**src/rtl/cache_arb_pkg.sv**
```systemverilog
// Shared types and constants for the cache port arbiter: FSM states, grant
// encoding and default bus widths.
package cache_arb_pkg;

    typedef enum logic [1:0] {
        IDLE   = 2'd0,
        BUSY_I = 2'd1,
        BUSY_D = 2'd2
    } arb_state_t;

    // Encoding of the round-robin "last granted" bit.
    localparam logic GNT_I = 1'b0;
    localparam logic GNT_D = 1'b1;

    localparam int DEF_ADDR_W = 10;
    localparam int DEF_DATA_W = 32;

endpackage

```
**src/rtl/rr_arbiter2.sv**
```systemverilog
// Two-way round-robin pick between the fetch and data requesters; the
// requester that was not granted last wins a tie.
module rr_arbiter2
    import cache_arb_pkg::*;
(
    input  logic en,
    input  logic req_i,
    input  logic req_d,
    input  logic last,
    output logic grant_i,
    output logic grant_d
);

    logic contend;

    assign contend = req_i && req_d;

    // Under contention, the side opposite to `last` wins; otherwise any lone
    // requester is granted.
    assign grant_i = en && req_i && (!contend || (last == GNT_D));
    assign grant_d = en && req_d && (!contend || (last == GNT_I));

endmodule

```
**src/rtl/cache_port_arbiter.sv**
```systemverilog
// Shares the single cache_controller port between instruction fetch and data
// memory: one registered transaction at a time, held through c_stall.
module cache_port_arbiter
    import cache_arb_pkg::*;
#(
    parameter int ADDR_W    = DEF_ADDR_W,
    parameter int DATA_W    = DEF_DATA_W,
    parameter int STALL_MAX = 64
) (
    input  logic              CLK,
    input  logic              RST,

    input  logic              i_valid,
    input  logic [ADDR_W-1:0] i_addr,
    output logic              i_ready,
    output logic              i_rsp_valid,
    output logic [DATA_W-1:0] i_rsp_data,

    input  logic              d_valid,
    input  logic              d_write,
    input  logic [ADDR_W-1:0] d_addr,
    input  logic [DATA_W-1:0] d_wdata,
    output logic              d_ready,
    output logic              d_rsp_valid,
    output logic [DATA_W-1:0] d_rsp_data,

    output logic              c_read,
    output logic              c_write,
    output logic [ADDR_W-1:0] c_adr,
    output logic [DATA_W-1:0] c_wdata,
    input  logic              c_stall,
    input  logic [DATA_W-1:0] c_rdata,

    output logic              busy,
    output logic              err
);

    localparam int CNT_W = $clog2(STALL_MAX + 1);
    localparam logic [CNT_W-1:0] CNT_MAX  = CNT_W'(STALL_MAX);
    localparam logic [CNT_W-1:0] CNT_LAST = CNT_W'(STALL_MAX - 1);

    arb_state_t       state;
    logic             last;
    logic [CNT_W-1:0] stall_cnt;
    logic             grant_i;
    logic             grant_d;

    rr_arbiter2 u_rr (
        .en      (state == IDLE),
        .req_i   (i_valid),
        .req_d   (d_valid),
        .last    (last),
        .grant_i (grant_i),
        .grant_d (grant_d)
    );

    assign i_ready = grant_i;
    assign d_ready = grant_d;
    assign busy    = (state != IDLE);

    // NOTE: every register below is updated with <= so all of them sample the
    // pre-edge values of state/stall_cnt; blocking assignments would let later
    // statements see half-updated state and change behaviour with statement order.
    always_ff @(posedge CLK) begin
        if (RST) begin
            state       <= IDLE;
            last        <= GNT_I;
            stall_cnt   <= '0;
            err         <= 1'b0;
            c_read      <= 1'b0;
            c_write     <= 1'b0;
            c_adr       <= '0;
            c_wdata     <= '0;
            i_rsp_valid <= 1'b0;
            i_rsp_data  <= '0;
            d_rsp_valid <= 1'b0;
            d_rsp_data  <= '0;
        end else begin
            i_rsp_valid <= 1'b0;
            d_rsp_valid <= 1'b0;

            case (state)
                IDLE: begin
                    stall_cnt <= '0;
                    if (grant_i) begin
                        state   <= BUSY_I;
                        last    <= GNT_I;
                        c_adr   <= i_addr;
                        c_wdata <= '0;
                        c_read  <= 1'b1;
                        c_write <= 1'b0;
                    end else if (grant_d) begin
                        state   <= BUSY_D;
                        last    <= GNT_D;
                        c_adr   <= d_addr;
                        c_wdata <= d_wdata;
                        c_read  <= !d_write;
                        c_write <= d_write;
                    end
                end

                BUSY_I, BUSY_D: begin
                    if (c_stall) begin
                        // Saturating count; err latches at the edge the count
                        // reaches STALL_MAX, and the access keeps waiting.
                        if (stall_cnt != CNT_MAX)
                            stall_cnt <= stall_cnt + 1'b1;
                        if (stall_cnt >= CNT_LAST)
                            err <= 1'b1;
                    end else begin
                        stall_cnt <= '0;
                        state     <= IDLE;
                        c_read    <= 1'b0;
                        c_write   <= 1'b0;
                        if (state == BUSY_I) begin
                            i_rsp_valid <= 1'b1;
                            i_rsp_data  <= c_rdata;
                        end else begin
                            d_rsp_valid <= 1'b1;
                            d_rsp_data  <= c_write ? '0 : c_rdata;
                        end
                    end
                end

                default: state <= IDLE;
            endcase
        end
    end

endmodule

```
**config.mk**
```make
export PLATFORM = ihp-sg13g2
export DESIGN_NAME = cache_port_arbiter
export DESIGN_NICKNAME = d
export VERILOG_FILES = /design/src/rtl/cache_arb_pkg.sv /design/src/rtl/rr_arbiter2.sv /design/src/rtl/cache_port_arbiter.sv
export SDC_FILE = /design/constraint.sdc
export NUM_CORES = 1
export LEC_CHECK = 0
export ABC_AREA = 1
export BUFFER_PORTS_ARGS = -buffer_cell sg13g2_buf_2
export CORE_MARGIN = 17
export CORE_UTILIZATION = 51
export DETAILED_ROUTE_END_ITERATION = 10
export GPL_ROUTABILITY_DRIVEN = 0
export PLACE_DENSITY = 0.87
export REMOVE_ABC_BUFFERS = 1
export SYNTH_ARGS = -nofsm -noshare
export SYNTH_HDL_FRONTEND = slang
export SYNTH_SLANG_ARGS = --single-unit
```
**constraint.sdc**
```tcl
create_clock -name CLK -period 1.4 [get_ports CLK]
set_clock_uncertainty 0.1 [all_clocks]
set_input_delay 0.35 -clock CLK [delete_from_list [all_inputs] [get_ports CLK]]
set_output_delay 0.35 -clock CLK [all_outputs]
set_load 0.01 [all_outputs]
```
==> results of run 1 <==
## logic make-up (layout without fill, tap and decap cells)
group                     count (synthesis)  count (layout)  share of synthesized area
AOI/OAI and AO/OA                       142             142                      0.140
other                                     1             121                   0.000755
DFF                                     121             121                      0.616
buffers and inverters                    89             414                     0.0741
and+or+nand+nor                         191             191                      0.167
xor gates and xnor gates                  1               1                    0.00151
## cells in the final DEF (no fill, tap or decap), drive strengths merged
master,count
dfrbpq,121
nand3b,1
a21o,1
nand2b,12
a22oi,33
a21oi,54
buf,335
o21ai,54
nor2,47
nand2,50
nor2b,4
nand3,71
nor3,6
dlygate4sd3,26
inv,53
xnor2,1
tiehi,121
## power by group through the flow
| stage | sequential [W] | clock [W] | combinational [W] |
|---|---|---|---|
| final | 0.00508 | 0.00275 | 0.000964 |
| after global routing | 0.00509 | 0.00296 | 0.00105 |
| after CTS | 0.00507 | 0.00275 | 0.000886 |
| after detailed placement | 0.00512 | 0 | 0.000859 |
| after global placement | 0.00512 | 0 | 0.000843 |
| after floorplan | 0.00515 | 0 | 0.000349 |
## stage by stage
| stage | cell area (sq um) | hold WS [ns] | utilization |
|---|---|---|---|
| after floorplan | 10000 | 0.174 | - |
| after global placement | 12500 | 0.174 | 0.690 |
| after detailed placement | 12500 | 0.177 | 0.690 |
| after CTS | 13500 | 0.000441 | 0.745 |
| after global routing | 13900 | -0.00268 | 0.767 |
| final | 13900 | 0.0101 | 0.767 |
## routing by layer
metal   vias to the layer above  routed length (microns)  global-route usage
Metal1                     2703                        -                   -
Metal2                     2257                    12200               0.234
Metal3                       82                    11300               0.178
Metal4                        0                      386            0.000309
Metal5                        -                        0                   0
## timing repair
item                                    CTS  global route
pin swaps                                 2             2
endpoints found under the setup margin    2             6
resized for setup                         2             1
setup buffers                             6             3
hold buffers                              3            23
hold endpoints to repair                  3            23
## worst paths after layout
kind               endpoint  slack, ns  cells past startpoint
max                 d_ready      -0.13                      7
min          d_rsp_data[19]       0.01                      3
max reg2reg     c_wdata[18]       0.04                      8
min reg2reg  i_rsp_data[19]       0.19                      2
## worst min-delay path: stages
cell and delay, ns:
buf_2 0.06, nand3_1 0.04, nand2_1 0.04
## final cells by class
class	instances	area [sq um]	share of cell area
Sequential cell	121	5930	0.427
Multi-Input combinational cell	334	2970	0.214
Timing Repair Buffer	312	2940	0.212
Tie cell	121	878	0.0633
Clock buffer	49	856	0.0617
Inverter	46	263	0.0189
Clock inverter	7	38.1	0.00274
## registers in the layout, summed over array words and instances, names as in the netlist
| register | count |
|---|---|
| c_adr | 10 |
| c_read | 1 |
| c_wdata | 32 |
| c_write | 1 |
| d_rsp_data | 32 |
| d_rsp_valid | 1 |
| err | 1 |
| i_rsp_data | 32 |
| i_rsp_valid | 1 |
| last | 1 |
| stall_cnt | 7 |
| state | 2 |
==> summary.txt, run 1 <==
Power
  – Internal power: slightly above 0.007 W
  – Max rail drop VDD: a little under 6 mV
  – Sequential share of power: 0.578
  – Pwr dens: between 600 and 700 nW/um^2
  – Clk network pwr share: 0.313
  – Combinational share of power: 0.110
  – Net switching power figure: between 0.0015 and 0.002 W
  – P_leak: around 370 nW
  – Post-layout power: 0.00879 W
  – Sw frac: 0.190

Setup path
  – Crit-path leading delay family: simple AND/OR/NAND/NOR gates
  – CP startpoint: state[1]
  – Crit path kind: register to output pin
  – CP startpoint kind: register
  – Crit end category: output pin
  – WP data required: around 0.95 ns
  – Critical path's largest stage delay: about 0.19 ns
  – CP cell instances: nor2_2 -> inv_2 -> nor2b_2 -> nand2_2 -> inv_2 -> nor2_2 -> buf_2
  – Critical path peak fanout: 3
  – Critical R2R Launch: state[1]
  – WP data arrival: approximately 1.1 ns
  – Critical path buffers and inverters: 3
  – Critical Path Slowest Stage Cell: dfrbpq_2

Timing
  – Max-fanout violation count: 1
  – Final period util: 1.09
  – Final hold violation count: 0
  – RSZ-0062 raised after global routing: yes
  – Max Freq: 0.654 GHz
  – Max-Slew Margin vs Limit: 0.919
  – Slew Viols, Final: 0
  – Tmin final: about 1.5 ns
  – Final setup TNS: -0.213 ns
  – Final WS setup: -0.129 ns
  – Worst-Margin Slew: between 0.2 and 0.25 ns
  – Final setup fails: 2

Floorplan
  – Die Y-Extent: approximately 170 microns
  – Tap cells: 0
  – Total die area: about 30000 sq um
  – Initial core utilization: 0.532
  – I/O pin count: 204
  – Die W: approximately 170 microns
  – Core Area: ~18000 sq um
  – Cell row count: 35

Layout
  – Nets: 1075
  – Layout area overhead: 44.3%
  – Antenna diode count: 0
  – Fraction of layout cells with a size suffix above 1: 0.288
  – Fillers: between 700 and 800
  – Final non-filler cell total: 990

Run status
  – Outcome: complete, but fails checks
  – Failing checks: fanout limit, setup timing

Yosys
  – Synth Warn #: 1
  – Sequential fraction of the synthesis area: 0.616
  – Prevailing post-synth register cell: dfrbpq_1
  – Flops & latches, synth: between 100 and 150
  – Top post-synthesis cells by area: dfrbpq_1, nand3_1, a21oi_1
  – Mapped Area: between 9000 and 10000 sq um
  – Synth area leader: dfrbpq_1
  – Share of the synthesized area in the top cell type: 0.616
  – Count leader, synth: dfrbpq_1
  – Post-Synthesis Cells: 545
  – Post-synth top cells: dfrbpq_1, nand3_1, a21oi_1, o21ai_1, nand2_1
  – Syn Area/Cell: ~18 sq um
  – Unique masters post-synth: 26

Placement
  – # placed instances: 900
  – Final HPWL DP: ~18 mm
  – Port bufs: 203
  – Pre-CTS setup slack: roughly 0.028 ns

Clocking
  – Reg clk slew, reported paths: roughly 0.040 ns
  – Clock Sinks: about 120
  – Deepest clock path buffer count: 3
  – CTS tree: built
  – Clock root cell: buf_4
  – Later-pin clock latency in the skew report: approximately 0.42 ns
  – Total CTS buffers: 49
  – CTS H-tree lvls: 5

Min path
  – Hold Path Class: input pin to register
  – Hold path startpoint: c_rdata[19]

Route
  – 1st-iter DRT viols: 228
  – Drt drc: 0
  – Routed wire per std cell: approximately 24 microns
  – Routed vias/inst: ~5.1
  – Drt pass-1 iters: 4
  – Antenna Nets Post-Route: 0
  – Vias: between 5000 and 6000
  – Drt total wl: ~24 mm

Global routing
  – Total grt overflow: 0
  – Initial antenna violation count: 0
  – First-pass GRT wire length: ~34 mm
  – Pin count of the biggest net entering global routing: 17
  – Global-route usage over all layers: 0.102
  – Vias in the first global route: ~5200

Flow run
  – Max Cap Violations: 0
No activity file was read; power rests on OpenSTA's default activity.
==> inputs of run 2 (changes only) <==
--- a/config.mk
+++ b/config.mk
@@ -6,12 +6,13 @@
 export NUM_CORES = 1
 export LEC_CHECK = 0
 export ABC_AREA = 1
-export BUFFER_PORTS_ARGS = -buffer_cell sg13g2_buf_2
 export CORE_MARGIN = 17
-export CORE_UTILIZATION = 51
+export CORE_UTILIZATION = 61
+export CTS_CLUSTER_SIZE = 8
 export DETAILED_ROUTE_END_ITERATION = 10
+export DONT_BUFFER_PORTS = 1
 export GPL_ROUTABILITY_DRIVEN = 0
-export PLACE_DENSITY = 0.87
+export PLACE_DENSITY = 0.86
 export REMOVE_ABC_BUFFERS = 1
 export SYNTH_ARGS = -nofsm -noshare
 export SYNTH_HDL_FRONTEND = slang
==> summary.txt, run 2 (synthesis results as in run 1) <==
Run status
  – Outcome: complete, but fails checks
  – Failing checks: fanout limit, setup timing

Global routing
  – Pin count of the biggest net entering global routing: 46 (+29)
  – Global-route usage over all layers: 0.144 (+0.0427)
  – Vias in the first global route: 4951 (-4.5%)
  – Initial antenna violation count: 0 (unchanged)
  – First-pass GRT wire length: 40.7 mm (+20%)
  – Total grt overflow: 0 (unchanged)

Clocking
  – Later-pin clock latency in the skew report: 0.42 ns (about the same)
  – Total CTS buffers: 49 (unchanged)
  – Clock Sinks: 121 (unchanged)
  – Deepest clock path buffer count: 3 (unchanged)
  – CTS tree: built
  – CTS H-tree lvls: 5 (unchanged)
  – Clock root cell: buf_4
  – Reg clk slew, reported paths: 0.04 ns (about the same)

Timing
  – Max-fanout violation count: 1 (unchanged)
  – Worst hold slack: 0.0244 ns (+0.0143 ns)
  – Tmin final: 1.54 ns (+0.0124 ns)
  – Max-Slew Margin vs Limit: 0.919 (about the same)
  – RSZ-0062 raised after global routing: yes
  – Max Freq: 0.649 GHz (-0.80%)
  – Final period util: 1.10 (+0.00885)
  – Final setup fails: 2 (unchanged)
  – Final hold violation count: 0 (unchanged)
  – Final WS setup: -0.141 ns (-0.0124 ns)
  – Final setup TNS: -0.244 ns (-0.0305 ns)
  – Slew Viols, Final: 0 (unchanged)
  – Worst-Margin Slew: 0.202 ns (-0.000283 ns)

Setup path
  – WP data required: 0.95 ns (about the same)
  – Critical path peak fanout: 7 (+4)
  – CP startpoint kind: register
  – Crit path kind: register to output pin
  – Crit end category: output pin
  – WP data arrival: 1.09 ns (about the same)

Layout
  – Layout area overhead: 34.1%
  – Final Core Density: 0.851 (+0.0843)
  – Nets: 919 (-15%)
  – Largest registers: c_wdata x32, d_rsp_data x32, i_rsp_data x32
  – Antenna diode count: 0 (unchanged)
  – Fraction of layout cells with a size suffix above 1: 0.107 (-0.181)
  – Fillers: 470 (-36%)
  – Commonest non-fill, non-tap cells in the layout: tiehi, dfrbpq_1, dlygate4sd3_1, nand3_1, buf_1
  – Most common cell after layout, fill and taps aside: tiehi

Floorplan
  – Initial core utilization: 0.635 (+0.103)
  – Die Y-Extent: 160 microns (-6.9%)
  – Cell row count: 32 (-8.6%)
  – Total die area: 25500 sq um (-13%)
  – Tap cells: 0 (unchanged)
  – I/O pin count: 204 (unchanged)
  – Core Area: 15200 sq um (-16%)
  – Die W: 160 microns (-6.9%)

Placement
  – Final HPWL DP: 16.4 mm (-6.5%)
  – Port bufs: 0 (-100%)

Route
  – DR WL Metal4: 2.75 mm (+610%)
  – Metal3 routed WL: 11.0 mm (-2.8%)
  – Vias: 5354 (+6.2%)
  – Routed vias/inst: 6.42 (+26%)
  – Drt total wl: 27.8 mm (+17%)
  – WL Metal2: 14.0 mm (+15%)
  – Antenna Nets Post-Route: 0 (unchanged)
  – Drt drc: 0 (unchanged)
  – Drt pass-1 iters: 6 (+2)
  – 1st-iter DRT viols: 512 (+120%)
  – Routed wire per std cell: 33.4 microns (+39%)

Power
  – Net switching power figure: 0.00177 W (+5.8%)
  – P_leak: 253 nW (-32%)
  – Sw frac: 0.201 (+0.0108)
  – Max rail drop VDD: 12.1 mV (+100%)
  – Combinational share of power: 0.092 (-0.018)
  – Sequential share of power: 0.587 (+0.009)
  – Pwr dens: 682 nW/um^2 (+7.8%)
  – Clk network pwr share: 0.321 (+0.008)
  – Internal power: 0.00703 W (-1.2%)

Min path
  – Hold Path Class: input pin to register

Flow run
  – Max Cap Violations: 0 (unchanged)
[run 2: stage by stage]
step | power, W | instances | worst slack [ns] | instance area (sq um)
after detailed placement | 0.00576 | 689 | 0.0852 | 10600
after global routing | 0.00905 | 834 | -0.197 | 12900
after CTS | 0.00863 | 825 | -0.123 | 12800
final | 0.00880 | 834 | -0.141 | 12900
after floorplan | 0.00549 | 622 | -0.865 | 10000
after global placement | 0.00572 | 689 | 0.126 | 10600
[run 2: power groups by stage]
stage / sequential [W] / combinational (W) / clock (W)
after CTS: 0.00517 / 0.000714 / 0.00275
final: 0.00517 / 0.000809 / 0.00282
after floorplan: 0.00515 / 0.000349 / 0
after global routing: 0.00519 / 0.000876 / 0.00299
after global placement: 0.00521 / 0.000515 / 0
after detailed placement: 0.00522 / 0.000542 / 0
[run 2: worst paths after layout]
| check | endpoint | start | depth (start not counted) | slack, ns |
|---|---|---|---|---|
| hold / removal | d_rsp_data[31] | RST | 3 | 0.02 |
| setup / recovery | d_ready | state[1] | 5 | -0.14 |
| setup reg to reg | c_wdata[25] | state[1] | 8 | 0.03 |
| hold reg to reg | last | last | 2 | 0.22 |
[run 2: what timing repair did]
action | 4_1_cts | 5_1_grt
resized for setup | 2 | 6
pin swaps | 2 | 2
setup buffers | 4 | 2
endpoints found under the hold margin | 118 | 1
setup endpoints to repair | 2 | 31
hold buffers | 76 | 1
[run 2: area by class of cell]
class / instances / area (sq um) / area share
clock buffers: 49 / 856 / 0.0664
multi-input cells: 334 / 2970 / 0.230
tie cells: 121 / 878 / 0.0681
inverters: 46 / 265 / 0.0205
flip-flops and latches: 121 / 5930 / 0.460
clock inverters: 7 / 38.1 / 0.00295
repair buffers: 156 / 1960 / 0.152
[run 2: worst max-delay path, cell delays in order, from the launching register on]
cell      delay [ns]
dfrbpq_2        0.19
nor2_2          0.09
o21ai_1         0.10
buf_8           0.10
nor2_2          0.09
buf_8           0.10
[run 2: routing by layer]
| layer | part of all wire | GRT usage | vias up |
|---|---|---|---|
| Metal1 | - | - | 2395 |
| Metal2 | 0.50 | 0.387 | 2521 |
| Metal3 | 0.39 | 0.196 | 416 |
| Metal4 | 0.099 | 0.0204 | 22 |
| Metal5 | 0.0034 | 0 | - |
==> inputs of run 3 (changes only) <==
--- a/config.mk
+++ b/config.mk
@@ -7,12 +7,12 @@
 export LEC_CHECK = 0
 export ABC_AREA = 1
 export CORE_MARGIN = 17
-export CORE_UTILIZATION = 61
+export CORE_UTILIZATION = 30
 export CTS_CLUSTER_SIZE = 8
 export DETAILED_ROUTE_END_ITERATION = 10
 export DONT_BUFFER_PORTS = 1
 export GPL_ROUTABILITY_DRIVEN = 0
-export PLACE_DENSITY = 0.86
+export PLACE_DENSITY = 0.5
 export REMOVE_ABC_BUFFERS = 1
 export SYNTH_ARGS = -nofsm -noshare
 export SYNTH_HDL_FRONTEND = slang
==> summary.txt, run 3 (synthesis results as in run 1) <==
Flow run
  – Max Cap Violations: 0 (unchanged)

Setup path
  – CP startpoint: state[1]
  – Crit end category: output pin
  – Reg-to-reg setup timing slack: 0 ns (-0.03 ns)
  – CP startpoint kind: register
  – WP data arrival: 1.05 ns (-0.04 ns)
  – Crit path kind: register to output pin
  – R2r endpoint: c_wdata[31]
  – Critical path peak fanout: 7 (unchanged)
  – Critical R2R Launch: state[1]
  – Cell count of the worst reg-to-reg path: 10 (+2)
  – WP data required: 0.95 ns (about the same)
  – CP endpoint: d_ready

Layout
  – Final non-filler cell total: 807 (-3.2%)
  – Fraction of layout cells with a size suffix above 1: 0.123 (+0.0160)
  – Largest registers: c_wdata x32, d_rsp_data x32, i_rsp_data x32
  – Fillers: 1877 (+300%)
  – Nets: 892 (-2.9%)
  – Layout area overhead: 36.6%
  – Most common cell after layout, fill and taps aside: tiehi
  – Antenna diode count: 0 (unchanged)
  – Commonest non-fill, non-tap cells in the layout: tiehi, dfrbpq_1, nand3_1, buf_1, o21ai_1
  – Final Core Density: 0.423 (-0.428)

Global routing
  – Total grt overflow: 0 (unchanged)
  – Vias in the first global route: 4540 (-8.3%)
  – Pin count of the biggest net entering global routing: 48 (+4.3%)
  – First-pass GRT wire length: 35.2 mm (-14%)
  – Initial antenna violation count: 0 (unchanged)
  – Global-route usage over all layers: 0.0698 (-0.0747)

Timing
  – Max-Slew Margin vs Limit: 0.661 (-0.258)
  – Tmin final: 1.50 ns (-0.0415 ns)
  – RSZ-0062 raised after global routing: yes
  – Worst-Margin Slew: 0.849 ns (+0.647 ns)
  – Final setup fails: 2 (unchanged)
  – Final period util: 1.07 (-0.0297)
  – Final hold violation count: 0 (unchanged)
  – Max Freq: 0.667 GHz (+2.8%)
  – Worst hold slack: 0.0148 ns (-0.00963 ns)
  – Final WS setup: -0.0997 ns (+0.0415 ns)
  – Slew Viols, Final: 0 (unchanged)
  – Max-fanout violation count: 2 (+1)

Clocking
  – CTS tree: built
  – Total CTS buffers: 49 (unchanged)
  – Reg clk slew, reported paths: 0.03 ns (about the same)
  – Clock Sinks: 121 (unchanged)
  – Clock root cell: buf_8
  – CTS H-tree lvls: 5 (unchanged)
  – Deepest clock path buffer count: 3 (unchanged)
  – Later-pin clock latency in the skew report: 0.36 ns (-0.06 ns)

Run status
  – Outcome: complete, but fails checks
  – Failing checks: fanout limit, setup timing

Route
  – Routed wire per std cell: 29.8 microns (-11%)
  – Antenna Nets Post-Route: 0 (unchanged)
  – Drt drc: 0 (unchanged)
  – Drt total wl: 24.0 mm (-14%)
  – Routed vias/inst: 5.50 (-14%)
  – 1st-iter DRT viols: 191 (-63%)
  – Drt pass-1 iters: 4 (-2)
  – Vias: 4437 (-17%)

Placement
  – Final HPWL DP: 17.8 mm (+8.4%)
  – Port bufs: 0 (unchanged)
  – # placed instances: 691 (+0.29%)

Power
  – Max rail drop VDD: 9.48 mV (-22%)
  – Pwr dens: 812 nW/um^2 (+19%)
  – P_leak: 1210 nW (+380%)

Floorplan
  – Total die area: 45400 sq um (+78%)
  – Die Y-Extent: 213 microns (+34%)
  – Tap cells: 0 (unchanged)
  – I/O pin count: 204 (unchanged)
  – Cell row count: 46 (+44%)
  – Initial core utilization: 0.310 (-0.325)
  – Die W: 213 microns (+34%)
  – Core Area: 31000 sq um (+100%)

Min path
  – Hold Path Class: input pin to register
[run 3: metal layers]
metal   GRT usage  wire length [microns]  vias to the layer above
Metal2      0.155                  11500                     2040
Metal5          0                      0                        -
Metal4          0                    235                        0
Metal3      0.127                  12300                       55
Metal1          -                      -                     2342
[run 3: report_power, final]
group | switching, W | internal [W]
Sequential | 0.000174 | 0.00500
Clock | 0.00137 | 0.00340
Combinational | 0.000405 | 0.000318
[run 3: timing repair]
item | in CTS | in global routing
cloned | 0 | 0
setup buffers | 16 | 8
gates resized for setup | 3 | 10
pin swaps | 2 | 3
hold endpoints to repair | 82 | 43
hold buffers | 35 | 8
setup endpoints to repair | 2 | 27
[run 3: worst min path at each step]
stage,from,to,slack (ns),cells past startpoint
3_3_place_gp,last,last,0.20,2
6_report,d_wdata[12],c_wdata[12],0.01,2
5_1_grt,c_rdata[13],i_rsp_data[13],0.0004,2
4_1_cts,RST,c_wdata[27],-0.07,1
2_1_floorplan,last,last,0.17,2
3_5_place_dp,last,last,0.21,2
[run 3: layout make-up]
type	instances	area [sq um]	area share
tie cells	121	878	0.0668
multi-input cells	334	2980	0.227
flip-flops and latches	121	5930	0.451
clock buffers	49	1500	0.114
repair buffers	129	1540	0.117
clock inverters	7	38.1	0.00290
inverters	46	267	0.0203
[run 3: worst max-delay path, cell delays in order (launching register included)]
cell,delay [ns]
dfrbpq_2,0.18
nor2_2,0.06
buf_2,0.09
inv_2,0.05
nor2b_2,0.05
nand2_2,0.08
inv_4,0.04
nor2_2,0.04
buf_8,0.08
[run 3: through the flow]
| step | worst slack [ns] | total power, W | cell area [sq um] | TNS [ns] |
|---|---|---|---|---|
| floorplan | -0.865 | 0.00549 | 10000 | -86.73 |
| global placement | 0.0670 | 0.00577 | 10700 | 0 |
| detailed placement | 0.0496 | 0.00579 | 10700 | 0 |
| CTS | -0.101 | 0.0107 | 13000 | -0.297 |
| global route | -0.181 | 0.0110 | 13100 | -3.09 |
| finish | -0.0997 | 0.0107 | 13100 | -0.147 |
